--- config.mk ---
export PLATFORM = ihp-sg13g2
export DESIGN_NAME = mem_arbiter
export DESIGN_NICKNAME = d
export VERILOG_FILES = /design/src/rtl/types_pkg.sv /design/src/rtl/mem_arbiter.sv
export SDC_FILE = /design/constraint.sdc
export NUM_CORES = 1
export LEC_CHECK = 0
export BUFFER_PORTS_ARGS = -buffer_cell sg13g2_buf_2
export CAP_MARGIN = 20
export CORE_AREA = 18 18 101 104
export CTS_CLUSTER_SIZE = 5
export DETAILED_ROUTE_END_ITERATION = 8
export DIE_AREA = 0 0 119 122
export GPL_TIMING_DRIVEN = 0
export PLACE_DENSITY_LB_ADDON = 0.05
export SETUP_SLACK_MARGIN = 0.5
export SYNTH_ARGS = -nofsm -noshare
export SYNTH_HDL_FRONTEND = slang
export SYNTH_SLANG_ARGS = --single-unit
--- constraint.sdc ---
create_clock -name clk -period 1.35 [get_ports clk]
set_input_delay 0.2025 -clock clk [delete_from_list [all_inputs] [get_ports clk]]
set_output_delay 0.2025 -clock clk [all_outputs]
set_load 0.01 [all_outputs]
--- src/rtl/types_pkg.sv ---
// Shared arbiter types: FSM state and transaction owner encodings.
package types_pkg;
  typedef enum logic [0:0] {IDLE = 1'b0, WAIT_RESP = 1'b1} arb_state_t;
  typedef enum logic [0:0] {OWN_IF = 1'b0, OWN_D = 1'b1} arb_owner_t;
endpackage

--- src/rtl/mem_arbiter.sv ---
// Two-requester (fetch / load-store) arbiter onto one single-outstanding memory port.
// Optional fetch anti-starvation counter enabled by defining ARB_FAIRNESS_EN.
module mem_arbiter
  import types_pkg::*;
#(
  parameter int ADDR_W       = 32,
  parameter int DATA_W       = 32,
  parameter int STARVE_LIMIT = 4
) (
  input  logic              clk,
  input  logic              rst_n,
  input  logic              if_req,
  input  logic [ADDR_W-1:0] if_addr,
  output logic              if_gnt,
  output logic              if_rvalid,
  output logic [DATA_W-1:0] if_rdata,
  input  logic              d_req,
  input  logic              d_we,
  input  logic [3:0]        d_be,
  input  logic [ADDR_W-1:0] d_addr,
  input  logic [DATA_W-1:0] d_wdata,
  output logic              d_gnt,
  output logic              d_rvalid,
  output logic [DATA_W-1:0] d_rdata,
  output logic              mem_req,
  output logic              mem_we,
  output logic [3:0]        mem_be,
  output logic [ADDR_W-1:0] mem_addr,
  output logic [DATA_W-1:0] mem_wdata,
  input  logic              mem_ready,
  input  logic              mem_rvalid,
  input  logic [DATA_W-1:0] mem_rdata
);

  localparam logic [3:0] LIMIT = 4'(STARVE_LIMIT);

  arb_state_t state_q, state_d;
  arb_owner_t owner_q, owner_d;
  logic       idle, sel_d, grant, fetch_first;

  assign idle = rst_n && (state_q == IDLE);

`ifdef ARB_FAIRNESS_EN
  logic [3:0] starve_q, starve_d;

  // Fetch overrides data priority once it has waited out LIMIT data grants.
  assign fetch_first = if_req && (starve_q >= LIMIT);

  always_comb begin
    starve_d = starve_q;
    if (if_gnt)
      starve_d = '0;
    else if (d_gnt && if_req && (starve_q < LIMIT))
      starve_d = starve_q + 4'd1;
  end

  always_ff @(posedge clk) begin
    if (!rst_n) starve_q <= '0;
    else        starve_q <= starve_d;
  end
`else
  logic unused_cfg;
  assign unused_cfg  = ^LIMIT;
  assign fetch_first = 1'b0;
`endif

  assign sel_d = d_req && !fetch_first;

  always_comb begin
    mem_req   = idle && (if_req || d_req);
    mem_we    = 1'b0;
    mem_be    = 4'hF;
    mem_addr  = if_addr;
    mem_wdata = '0;
    if (sel_d) begin
      mem_we    = d_we;
      mem_be    = d_be;
      mem_addr  = d_addr;
      mem_wdata = d_wdata;
    end
  end

  assign grant  = mem_req && mem_ready;
  assign d_gnt  = grant && sel_d;
  assign if_gnt = grant && !sel_d;

  // A response is only meaningful while a transaction is outstanding.
  assign if_rvalid = rst_n && (state_q == WAIT_RESP) && mem_rvalid && (owner_q == OWN_IF);
  assign d_rvalid  = rst_n && (state_q == WAIT_RESP) && mem_rvalid && (owner_q == OWN_D);
  assign if_rdata  = mem_rdata;
  assign d_rdata   = mem_rdata;

  always_comb begin
    state_d = state_q;
    owner_d = owner_q;
    case (state_q)
      IDLE: if (grant) begin
        state_d = WAIT_RESP;
        owner_d = sel_d ? OWN_D : OWN_IF;
      end
      WAIT_RESP: if (mem_rvalid) state_d = IDLE;
      default: state_d = IDLE;
    endcase
  end

  always_ff @(posedge clk) begin
    if (!rst_n) begin
      state_q <= IDLE;
      owner_q <= OWN_IF;
    end else begin
      state_q <= state_d;
      owner_q <= owner_d;
    end
  end

endmodule

==> results by group, run 1 <==
Run status
  • Status: completed

CTS
  • Cts hold-fix bufs: 0
  • Depth of the CTS H-tree: 1
  • Num CTS Buffers: 3
  • CTS tree: built
  • Worst-Skew Late Latency: 0.15 ns
  • Clock Pin Slew Worst Setup and Hold Paths: 0.02 ns
  • Max Buffers Root-to-Sink: 2
  • Root buf cell: buf_4
  • Num Clock Sinks: 2

Cells and area
  • FILL cells: 358
  • Fin cells: 424
  • Area grow syn2layout: 148%
  • Nets: 565
  • Reg area: 99.8 um^2
  • Multi-input gate area: 1070 um^2
  • Fraction of layout cells with a size suffix above 1: 62.5%
  • Diodes inserted: 0

Setup path
  • R2R cell count: 4
  • Worst setup EP type: output pin
  • CP startpoint kind: primary input
  • CP required: 1.15 ns
  • CP startpoint: d_req
  • Crit Path Max Fanout: 8
  • R2R Path Start: state_q
  • Crit Path Category: in2out
  • WP data arrival: 0.73 ns

Floorplanning
  • Initial Util: 26.3%
  • Core Area: 6870 um^2
  • Chip Height: 122 um
  • I/O pins: 277
  • Die W: 119 um
  • # Taps: 0
  • Die area: 14500 um^2
  • # rows: 22

Yosys
  • Post-synthesis cell count: 162
  • Syn Std Cell Area: 1810 um^2
  • Register area share after synthesis: 5.43%
  • Synth warn: 1
  • Synth Register Bits: 2
  • Netlist cell types: 18
  • Syn avg cell area: 11.1 um^2

Pwr
  • Pleak: 201 nW
  • Worst IR Drop VDD: 6.52 mV
  • Pwr dens: 166 nW/um^2
  • Final Power: 0.745 mW

GRT
  • Initial antenna violation count: 0
  • First-pass GRT wire length: 14300 um
  • Gr ovfl total: 0
  • Total track usage: 9.45%
  • Vias in the first global route: 1845
  • Largest net degree at the start of global routing: 9

Route
  • Final wirelength: 11000 um
  • DRC: 0
  • Initial DRC count: 52
  • Router iterations before antenna repair: 4
  • Via count: 1686
  • Number of vias per cell: 3.98
  • Routed Antenna Nets: 0
  • Routed WL per cell: 25.9 um

Timing
  • Worst rel slew slack: 96.7%
  • Setup_tns: 0 ns
  • Tmin final: 0.929 ns
  • Final Hold Fails: 0
  • Fmax: 1080 MHz
  • Final period util: 68.8%
  • Hold slack final: 0.230 ns
  • Final Slew Violations: 0
  • Final setup fails: 0
  • Skew final: 0.000479 ns
  • RSZ-0062 raised after global routing: yes
  • Max-fanout violation count: 0
  • Worst Max-Slew Pin Slew: 0.0827 ns

Placed design
  • PortBufs: 243
  • Placed cell count: 414
  • DP HPWL: 10200 um
  • Gpl congestion: 0.646

Worst hold path
  • HP Start: rst_n
  • Worst Hold Path Cells: 3
  • Tightest Hold Check Type: in2reg

Run
  • MaxCap Viol Count: 0
critical path, stage by stage:
cell,delay [ns]
buf_16,0.05
buf_16,0.07
buf_16,0.07
buf_1,0.08
mux2_1,0.16
buf_2,0.09
stage by stage:
stage | utilization, % | cell area, um^2 | setup slack, ns
detailed placement | 59.4 | 4080 | -0.0447
finish | 65.3 | 4480 | 0.421
global placement | 58.5 | 4020 | 0.540
floorplan | - | 1810 | 0.636
CTS | 63.9 | 4390 | 0.423
global route | 65.3 | 4480 | 0.401
cells in the final DEF, fill, tap and decap left out:
| cell type | instances |
|---|---|
| nand2_1 | 2 |
| nand2b_1 | 7 |
| buf_16 | 9 |
| buf_4 | 3 |
| nor2b_2 | 1 |
| nand3_1 | 1 |
| nor3_2 | 1 |
| and3_1 | 1 |
| or2_1 | 1 |
| tiehi | 2 |
| buf_1 | 71 |
| mux2_1 | 32 |
| nor2_1 | 4 |
| inv_1 | 2 |
| buf_8 | 4 |
| dfrbpq_2 | 1 |
| dfrbpq_1 | 1 |
| buf_2 | 246 |
| and2_1 | 33 |
| a21oi_1 | 2 |
synth_stat cells, drive strengths merged:
| library cell | count | area (um^2) |
|---|---|---|
| nand3 | 1 | 9.07 |
| tiehi | 1 | 7.26 |
| nor2b | 1 | 12.7 |
| dfrbpq | 2 | 98.0 |
| and3 | 1 | 12.7 |
| or2 | 1 | 9.07 |
| a21oi | 2 | 18.1 |
| and2 | 33 | 299 |
| nand2b | 7 | 63.5 |
| inv | 2 | 10.9 |
| nor3 | 1 | 9.07 |
| nor2 | 4 | 29.0 |
| buf | 72 | 631 |
| mux2 | 32 | 581 |
| nand2 | 2 | 14.5 |
layer usage:
| layer | track usage [%] | up-vias | routed length [um] |
|---|---|---|---|
| Metal2 | 18.9 | 694 | 4640 |
| Metal4 | 0 | 0 | 162 |
| Metal3 | 18.8 | 16 | 6160 |
| Metal5 | 0 | - | 0 |
| Metal1 | - | 976 | - |
power by group:
| group | switching [mW] | internal [mW] |
|---|---|---|
| Clock | 0.0188 | 0.0802 |
| Sequential | 0.00207 | 0.0861 |
| Combinational | 0.208 | 0.349 |
what timing repair did:
item | 4_1_cts | 5_1_grt
pin swaps | 1 | 3
cloned | 0 | 0
setup buffers | 0 | 7
endpoints found under the setup margin | 72 | 64
resized for setup | 32 | 2
cells by family (layout without fill, tap and decap cells):
family | after synthesis | after routing | share of synthesized area (%)
buffers and inverters | 74 | 335 | 35.6
AND/OR/NAND/NOR | 51 | 51 | 25.4
multiplexers | 32 | 32 | 32.2
AO/OA/AOI/OAI | 2 | 2 | 1.01
flip-flops | 2 | 2 | 5.43
other | 1 | 2 | 0.402
final timing paths:
path            endpoint  slack (ns)
max          mem_addr[0]        0.42
min              state_q        0.23
max reg2reg      owner_q        0.73
min reg2reg      state_q        0.38
registers in the layout, indices dropped and copies added (netlist names):
name	count
owner_q	1
state_q	1
area by class of cell:
type	instances	area share [%]
multi-input combinational	85	23.8
sequential	2	2.23
buffer	72	15.5
inverter	2	0.243
timing repair buffer	258	56.9
clock buffer	3	0.971
tie	2	0.324
Power figures use the tool's default switching activity.
==> inputs of run 2 (changes only) <==
Settings changed: ABC_AREA from default to 1, CORE_AREA 18 18 101 104 to 18 18 109 112, DIE_AREA 0 0 119 122 to 0 0 127 130.
Clock period 1.35 ns to 0.8 ns, I/O delays scaled along.
==> results by group, run 2 <==
Run status
  • Status: did not finish
  • Stage reached: 4_1_cts
  • Error Message: [ERROR DPL-0038] Utilization greater than 100%, impossible to legalize

Yosys
  • Synth top area share: 30.0%
  • Synth warn: 1
  • Synth Register Bits: 2
  • Syn avg cell area: 9.84 um^2
  • Netlist cell types: 18
  • Dominant cell by count in the synthesized netlist: buf_1
  • Primary FF master, synth: dfrbpq_1
  • Synth area leaders: mux2_1 (30%), buf_1 (24%), nand2_1 (14%), inv_1 (11%), dfrbpq_1 (5.1%)
  • Synth cell count leaders: buf_1 (64), inv_1 (39), nand2_1 (37)
  • Post-synthesis cell count: 197
  • Syn Std Cell Area: 1940 um^2
  • Synth area leader: mux2_1
  • Register area share after synthesis: 5.06%

Placed design
  • Place WS: -0.109 ns
  • DP HPWL: 11600 um
  • PortBufs: 243
  • Gpl congestion: 0.648

CTS
  • CTS resizes: 268
  • Cts hold-fix bufs: 0
  • Root buf cell: buf_4
  • Num CTS Buffers: 3
  • Postcts setup bufs: 13
  • Num Clock Sinks: 2
  • Depth of the CTS H-tree: 1
  • Max Buffers Root-to-Sink: 2

Floorplanning
  • Initial Util: 23.5%
  • I/O pins: 277
  • # rows: 24
  • Chip Height: 130 um
  • Die W: 127 um
## run 2: logic make-up after synthesis
logic type | count (synthesis) | share of synthesized area, %
buffers and inverters | 111 | 43.8
and+or+nand+nor | 50 | 20.3
DFF | 2 | 5.06
muxes | 32 | 30.0
AOI/OAI and AO/OA | 1 | 0.468
other | 1 | 0.375
## run 2: through the flow
step	hold slack (ns)	area (um^2)	cells	TNS [ns]	utilization [%]
2_1_floorplan	0.201	3370	198	0	-
3_3_place_gp	0.290	5580	441	0	67.7
3_5_place_dp	0.296	5630	448	-2.74	68.4
==> inputs of run 3 (changes only) <==
Settings changed: CTS_CLUSTER_SIZE 5 to default, PLACE_DENSITY_LB_ADDON 0.05 to 0.15, SETUP_SLACK_MARGIN 0.5 to default.
Clock period 0.8 ns to 1 ns, I/O delays scaled along.
==> results by group, run 3 <==
Placed design
  • Placed cell count: 448
  • Place WS: -0.123 ns
  • Placed inst area: 4200 um^2
  • Gpl congestion: 0.582
  • DP HPWL: 10700 um
  • PortBufs: 243

Setup path
  • Worst setup EP type: output pin
  • Max incr delay on CP: 0.22 ns
  • CP startpoint kind: primary input
  • Crit Path Category: in2out
  • Crit Path Max Fanout: 8
  • CP required: 0.85 ns
  • WP data arrival: 0.79 ns
  • Worst-path cell chain: buf_16 -> buf_8 -> buf_1 -> mux2_1 -> buf_2
  • CP max stage cell: mux2_1
  • Worst Path Buf+Inv: 4
  • CP delay by family, top: buffers and inverters

Cells and area
  • Area grow syn2layout: 119%
  • Fraction of layout cells with a size suffix above 1: 57.6%
  • Diodes inserted: 0
  • Largest registers: owner_q x1, state_q x1
  • Most frequent cells in the layout: buf_2 (246), buf_1 (69), inv_1 (39)
  • Fin area: 4250 um^2
  • Commonest non-fill, non-tap cell in the layout: buf_2
  • Fin cells: 451
  • Nets: 592

Yosys
  • Synth warn: 1
  • Dominant cell by count in the synthesized netlist: buf_1
  • Syn Std Cell Area: 1940 um^2
  • Register area share after synthesis: 5.06%
  • Netlist cell types: 18
  • Largest family of logic cells by synthesized area: buffers and inverters
  • Syn avg cell area: 9.84 um^2
  • Synth Register Bits: 2
  • Synth top area share: 30.0%
  • Simple-gate area share of the yosys netlist: 20.3%
  • Xor/xnor cell area share of the yosys netlist: 0%
  • Post-synthesis compound-gate area fraction: 0.468%
  • Synth area leaders: mux2_1 (30%), buf_1 (24%), nand2_1 (14%), inv_1 (11%), dfrbpq_1 (5.1%)
  • Mux share of post-synthesis cell area: 30.0%
  • Synth area leader: mux2_1
  • Primary FF master, synth: dfrbpq_1
  • Post-synthesis cell count: 197
  • Synth cell count leaders: buf_1 (64), inv_1 (39), nand2_1 (37)

GRT
  • Total track usage: 8.67%
  • First-pass GRT wire length: 15100 um
  • Vias in the first global route: 1790
  • Gr ovfl total: 0
  • Largest net degree at the start of global routing: 9
  • Initial antenna violation count: 0

Pwr
  • Worst IR Drop VDD: 4.70 mV
  • Sw power: 0.318 mW
  • Pwr dens: 223 nW/um^2
  • Pleak: 282 nW
  • Comb power frac: 72.8%
  • Clock Power Share: 14.8%
  • Seq pwr share: 12.4%
  • P_int: 0.631 mW
  • Switching share of power: 33.5%

Timing
  • Final setup fails: 0
  • Post-route worst setup slack: 0.0626 ns
  • Final Hold Fails: 0
  • Fmax: 1070 MHz
  • Max-fanout violation count: 0
  • Tmin final: 0.937 ns
  • Final period util: 93.7%
  • Final Slew Violations: 0
  • Worst Max-Slew Pin Slew: 0.225 ns
  • RSZ-0062 raised after global routing: no
  • Worst rel slew slack: 91.0%
  • Skew final: 0.000717 ns

Floorplanning
  • I/O pins: 277
  • Die W: 127 um
  • Core Area: 8230 um^2
  • Chip Height: 130 um
  • # Taps: 0
  • Die area: 16500 um^2
  • # rows: 24
  • Initial Util: 23.5%

Route
  • DRC: 0
  • Final wirelength: 11400 um
  • Routed WL per cell: 25.2 um
  • Router iterations before antenna repair: 4
  • WL Metal2: 6690 um
  • DR WL Metal4: 87 um
  • Routed Antenna Nets: 0
  • Length of routed Metal3 wiring: 4610 um
  • Initial DRC count: 51
  • Number of vias per cell: 4.04
  • Via count: 1822

CTS
  • Depth of the CTS H-tree: 1
  • Postcts setup bufs: 0
  • Worst-Skew Late Latency: 0.15 ns
  • Root buf cell: buf_4
  • CTS resizes: 2
  • CTS tree: built
  • Num CTS Buffers: 3
  • Cts hold-fix bufs: 0
  • Max Buffers Root-to-Sink: 2
  • Num Clock Sinks: 2
  • Clock Pin Slew Worst Setup and Hold Paths: 0.02 ns

Worst hold path
  • Tightest Hold Check Type: in2reg

Run
  • MaxCap Viol Count: 0

Run status
  • Status: completed
## run 3: cell counts after synthesis
No cell type changed its count.
## run 3: routing by layer
| metal | vias to the layer above | share of wire, % | track usage [%] |
|---|---|---|---|
| Metal1 | 1026 | - | - |
| Metal2 | 775 | 59 | 23.3 |
| Metal3 | 21 | 40 | 12.5 |
| Metal4 | 0 | 0.76 | 0 |
| Metal5 | - | 0 | 0 |
## run 3: kinds of logic (layout without fill, tap and decap cells)
kind of cell | count (synthesis) | in the layout
DFF | 2 | 2
and+or+nand+nor | 50 | 50
buffers and inverters | 111 | 364
muxes | 32 | 32
AOI/OAI and AO/OA | 1 | 1
other | 1 | 2
## run 3: final timing paths
check                  to        from  slack, ns  cells after the start
max          mem_addr[15]       d_req       0.06                      5
min               state_q  mem_rvalid       0.15                      2
max reg2reg       owner_q     state_q       0.33                      6
min reg2reg       state_q     state_q       0.35                      2
## run 3: power by group through the flow
stage	Combinational [mW]	Sequential [mW]	Clock, mW
floorplan	0.300	0.118	0
detailed placement	0.694	0.119	0
global placement	0.680	0.119	0
global route	0.746	0.119	0.152
finish	0.691	0.118	0.140
CTS	0.698	0.118	0.144
## run 3: final cells by class
type,count,area (um^2)
timing repair buffer,250,2260
tie,2,14.5
clock buffer,3,43.5
multi-input combinational,83,983
inverter,39,212
sequential,2,98.0
fill,525,3980
buffer,72,637
## run 3: per-stage QoR
| stage | TNS, ns | hold WS, ns | utilization [%] | power [mW] |
|---|---|---|---|---|
| 6_report | 0 | 0.150 | 51.7 | 0.949 |
| 5_1_grt | 0 | 0.158 | 51.7 | 1.02 |
| 4_1_cts | 0 | 0.151 | 51.6 | 0.960 |
| 3_5_place_dp | -0.936 | 0.310 | 51.0 | 0.813 |
| 3_3_place_gp | 0 | 0.306 | 50.4 | 0.798 |
| 2_1_floorplan | 0 | 0.231 | - | 0.418 |
==> inputs of run 4 (changes only) <==
Settings changed: CELL_PAD_IN_SITES_DETAIL_PLACEMENT from default to 1, CELL_PAD_IN_SITES_GLOBAL_PLACEMENT from default to 1, CORE_AREA 18 18 109 112 to 18 18 137 140, DIE_AREA 0 0 127 130 to 0 0 155 158.
==> results by group, run 4 (synthesized netlist as in run 3, its figures left out) <==
Run status
  • Status: completed

Pwr
  • Comb power frac: 73.3%
  • Pwr dens: 224 nW/um^2
  • Sw power: 0.324 mW
  • Pleak: 609 nW
  • P_int: 0.632 mW
  • Switching share of power: 33.9%
  • Worst IR Drop VDD: 1.61 mV
  • Seq pwr share: 12.3%
  • Clock Power Share: 14.4%

Timing
  • Post-route worst setup slack: 0.0691 ns
  • Hold slack final: 0.155 ns
  • RSZ-0062 raised after global routing: no
  • Final Hold Fails: 0
  • Final setup fails: 0
  • Tmin final: 0.931 ns
  • Skew final: 0.00000577 ns
  • Worst Max-Slew Pin Slew: 0.223 ns
  • Fmax: 1070 MHz
  • Final Slew Violations: 0
  • Max-fanout violation count: 0
  • Worst rel slew slack: 91.1%
  • Final period util: 93.1%

CTS
  • Cts hold-fix bufs: 0
  • Root buf cell: buf_4
  • Clock Pin Slew Worst Setup and Hold Paths: 0.02 ns
  • Postcts setup bufs: 0
  • Depth of the CTS H-tree: 1
  • Num CTS Buffers: 3
  • Max Buffers Root-to-Sink: 2
  • CTS tree: built
  • Worst-Skew Late Latency: 0.15 ns
  • Num Clock Sinks: 2

Setup path
  • CP required: 0.85 ns
  • Worst setup EP type: output pin
  • Crit Path Max Fanout: 8
  • Crit Path Category: in2out
  • WP data arrival: 0.78 ns
  • CP startpoint kind: primary input

Floorplanning
  • Chip Height: 158 um
  • # Taps: 0
  • Die W: 155 um
  • Core Area: 14300 um^2
  • Die area: 24500 um^2
  • I/O pins: 277
  • Initial Util: 13.5%
  • # rows: 32

Cells and area
  • Commonest non-fill, non-tap cell in the layout: buf_2
  • Diodes inserted: 0
  • Nets: 592
  • Area grow syn2layout: 120%
  • Final Util: 29.7%
  • FILL cells: 1209
  • Fraction of layout cells with a size suffix above 1: 57.6%
  • Largest registers: owner_q x1, state_q x1
  • Most frequent cells in the layout: buf_2 (245), buf_1 (69), inv_1 (39)

Route
  • Final wirelength: 12600 um
  • Via count: 1839
  • Number of vias per cell: 4.08
  • Router iterations before antenna repair: 4
  • Routed WL per cell: 27.9 um
  • DRC: 0
  • Routed Antenna Nets: 0
  • Initial DRC count: 34

Placed design
  • Gpl congestion: 0.555
  • DP HPWL: 11900 um
  • PortBufs: 243
  • Place WS: -0.186 ns

GRT
  • Largest net degree at the start of global routing: 9
  • First-pass GRT wire length: 16600 um
  • Vias in the first global route: 1983
  • Total track usage: 6.25%
  • Gr ovfl total: 0
  • Initial antenna violation count: 0

Worst hold path
  • Tightest Hold Check Type: in2reg

Run
  • MaxCap Viol Count: 0
-- run 4: worst paths after layout --
kind         startpoint      endpoint  slack (ns)  cells past startpoint
max               d_req  mem_addr[21]        0.07                      5
min          mem_rvalid       state_q        0.15                      2
max reg2reg     state_q       owner_q        0.34                      6
min reg2reg     state_q       state_q        0.36                      2
-- run 4: what timing repair did --
item,4_1_cts,5_1_grt
setup endpoints to repair,8,7
cloned,0,0
resized for setup,3,1
-- run 4: through the flow --
stage | TNS [ns] | std cells | power (mW) | area (um^2)
floorplan | 0 | 198 | 0.418 | 1950
global route | 0 | 451 | 1.03 | 4260
global placement | 0 | 441 | 0.811 | 4150
CTS | 0 | 451 | 0.969 | 4250
detailed placement | -1.42 | 448 | 0.825 | 4200
finish | 0 | 451 | 0.956 | 4260
-- run 4: cell type report --
type | instances | area (um^2) | area share [%]
Inverter | 39 | 212 | 4.99
Buffer | 72 | 637 | 15.0
Sequential cell | 2 | 98.0 | 2.30
Tie cell | 2 | 14.5 | 0.341
Multi-Input combinational cell | 83 | 983 | 23.1
Clock buffer | 3 | 43.5 | 1.02
Timing Repair Buffer | 250 | 2270 | 53.3
-- run 4: critical path: stages --
cell,delay (ns)
buf_16,0.06
buf_8,0.07
buf_1,0.20
mux2_1,0.21
buf_2,0.09
-- run 4: power groups by stage --
stage / sequential, mW / clock, mW / combinational [mW]
2_1_floorplan: 0.118 / 0 / 0.300
3_3_place_gp: 0.119 / 0 / 0.692
3_5_place_dp: 0.119 / 0 / 0.706
4_1_cts: 0.118 / 0.141 / 0.711
5_1_grt: 0.118 / 0.152 / 0.762
6_report: 0.118 / 0.137 / 0.701
-- run 4: metal layers --
layer,track usage (%),wire length [um],up-vias
Metal5,0,0,-
Metal4,0,64,0
Metal3,9.35,5010,4
Metal2,16.6,7510,806
Metal1,-,-,1029
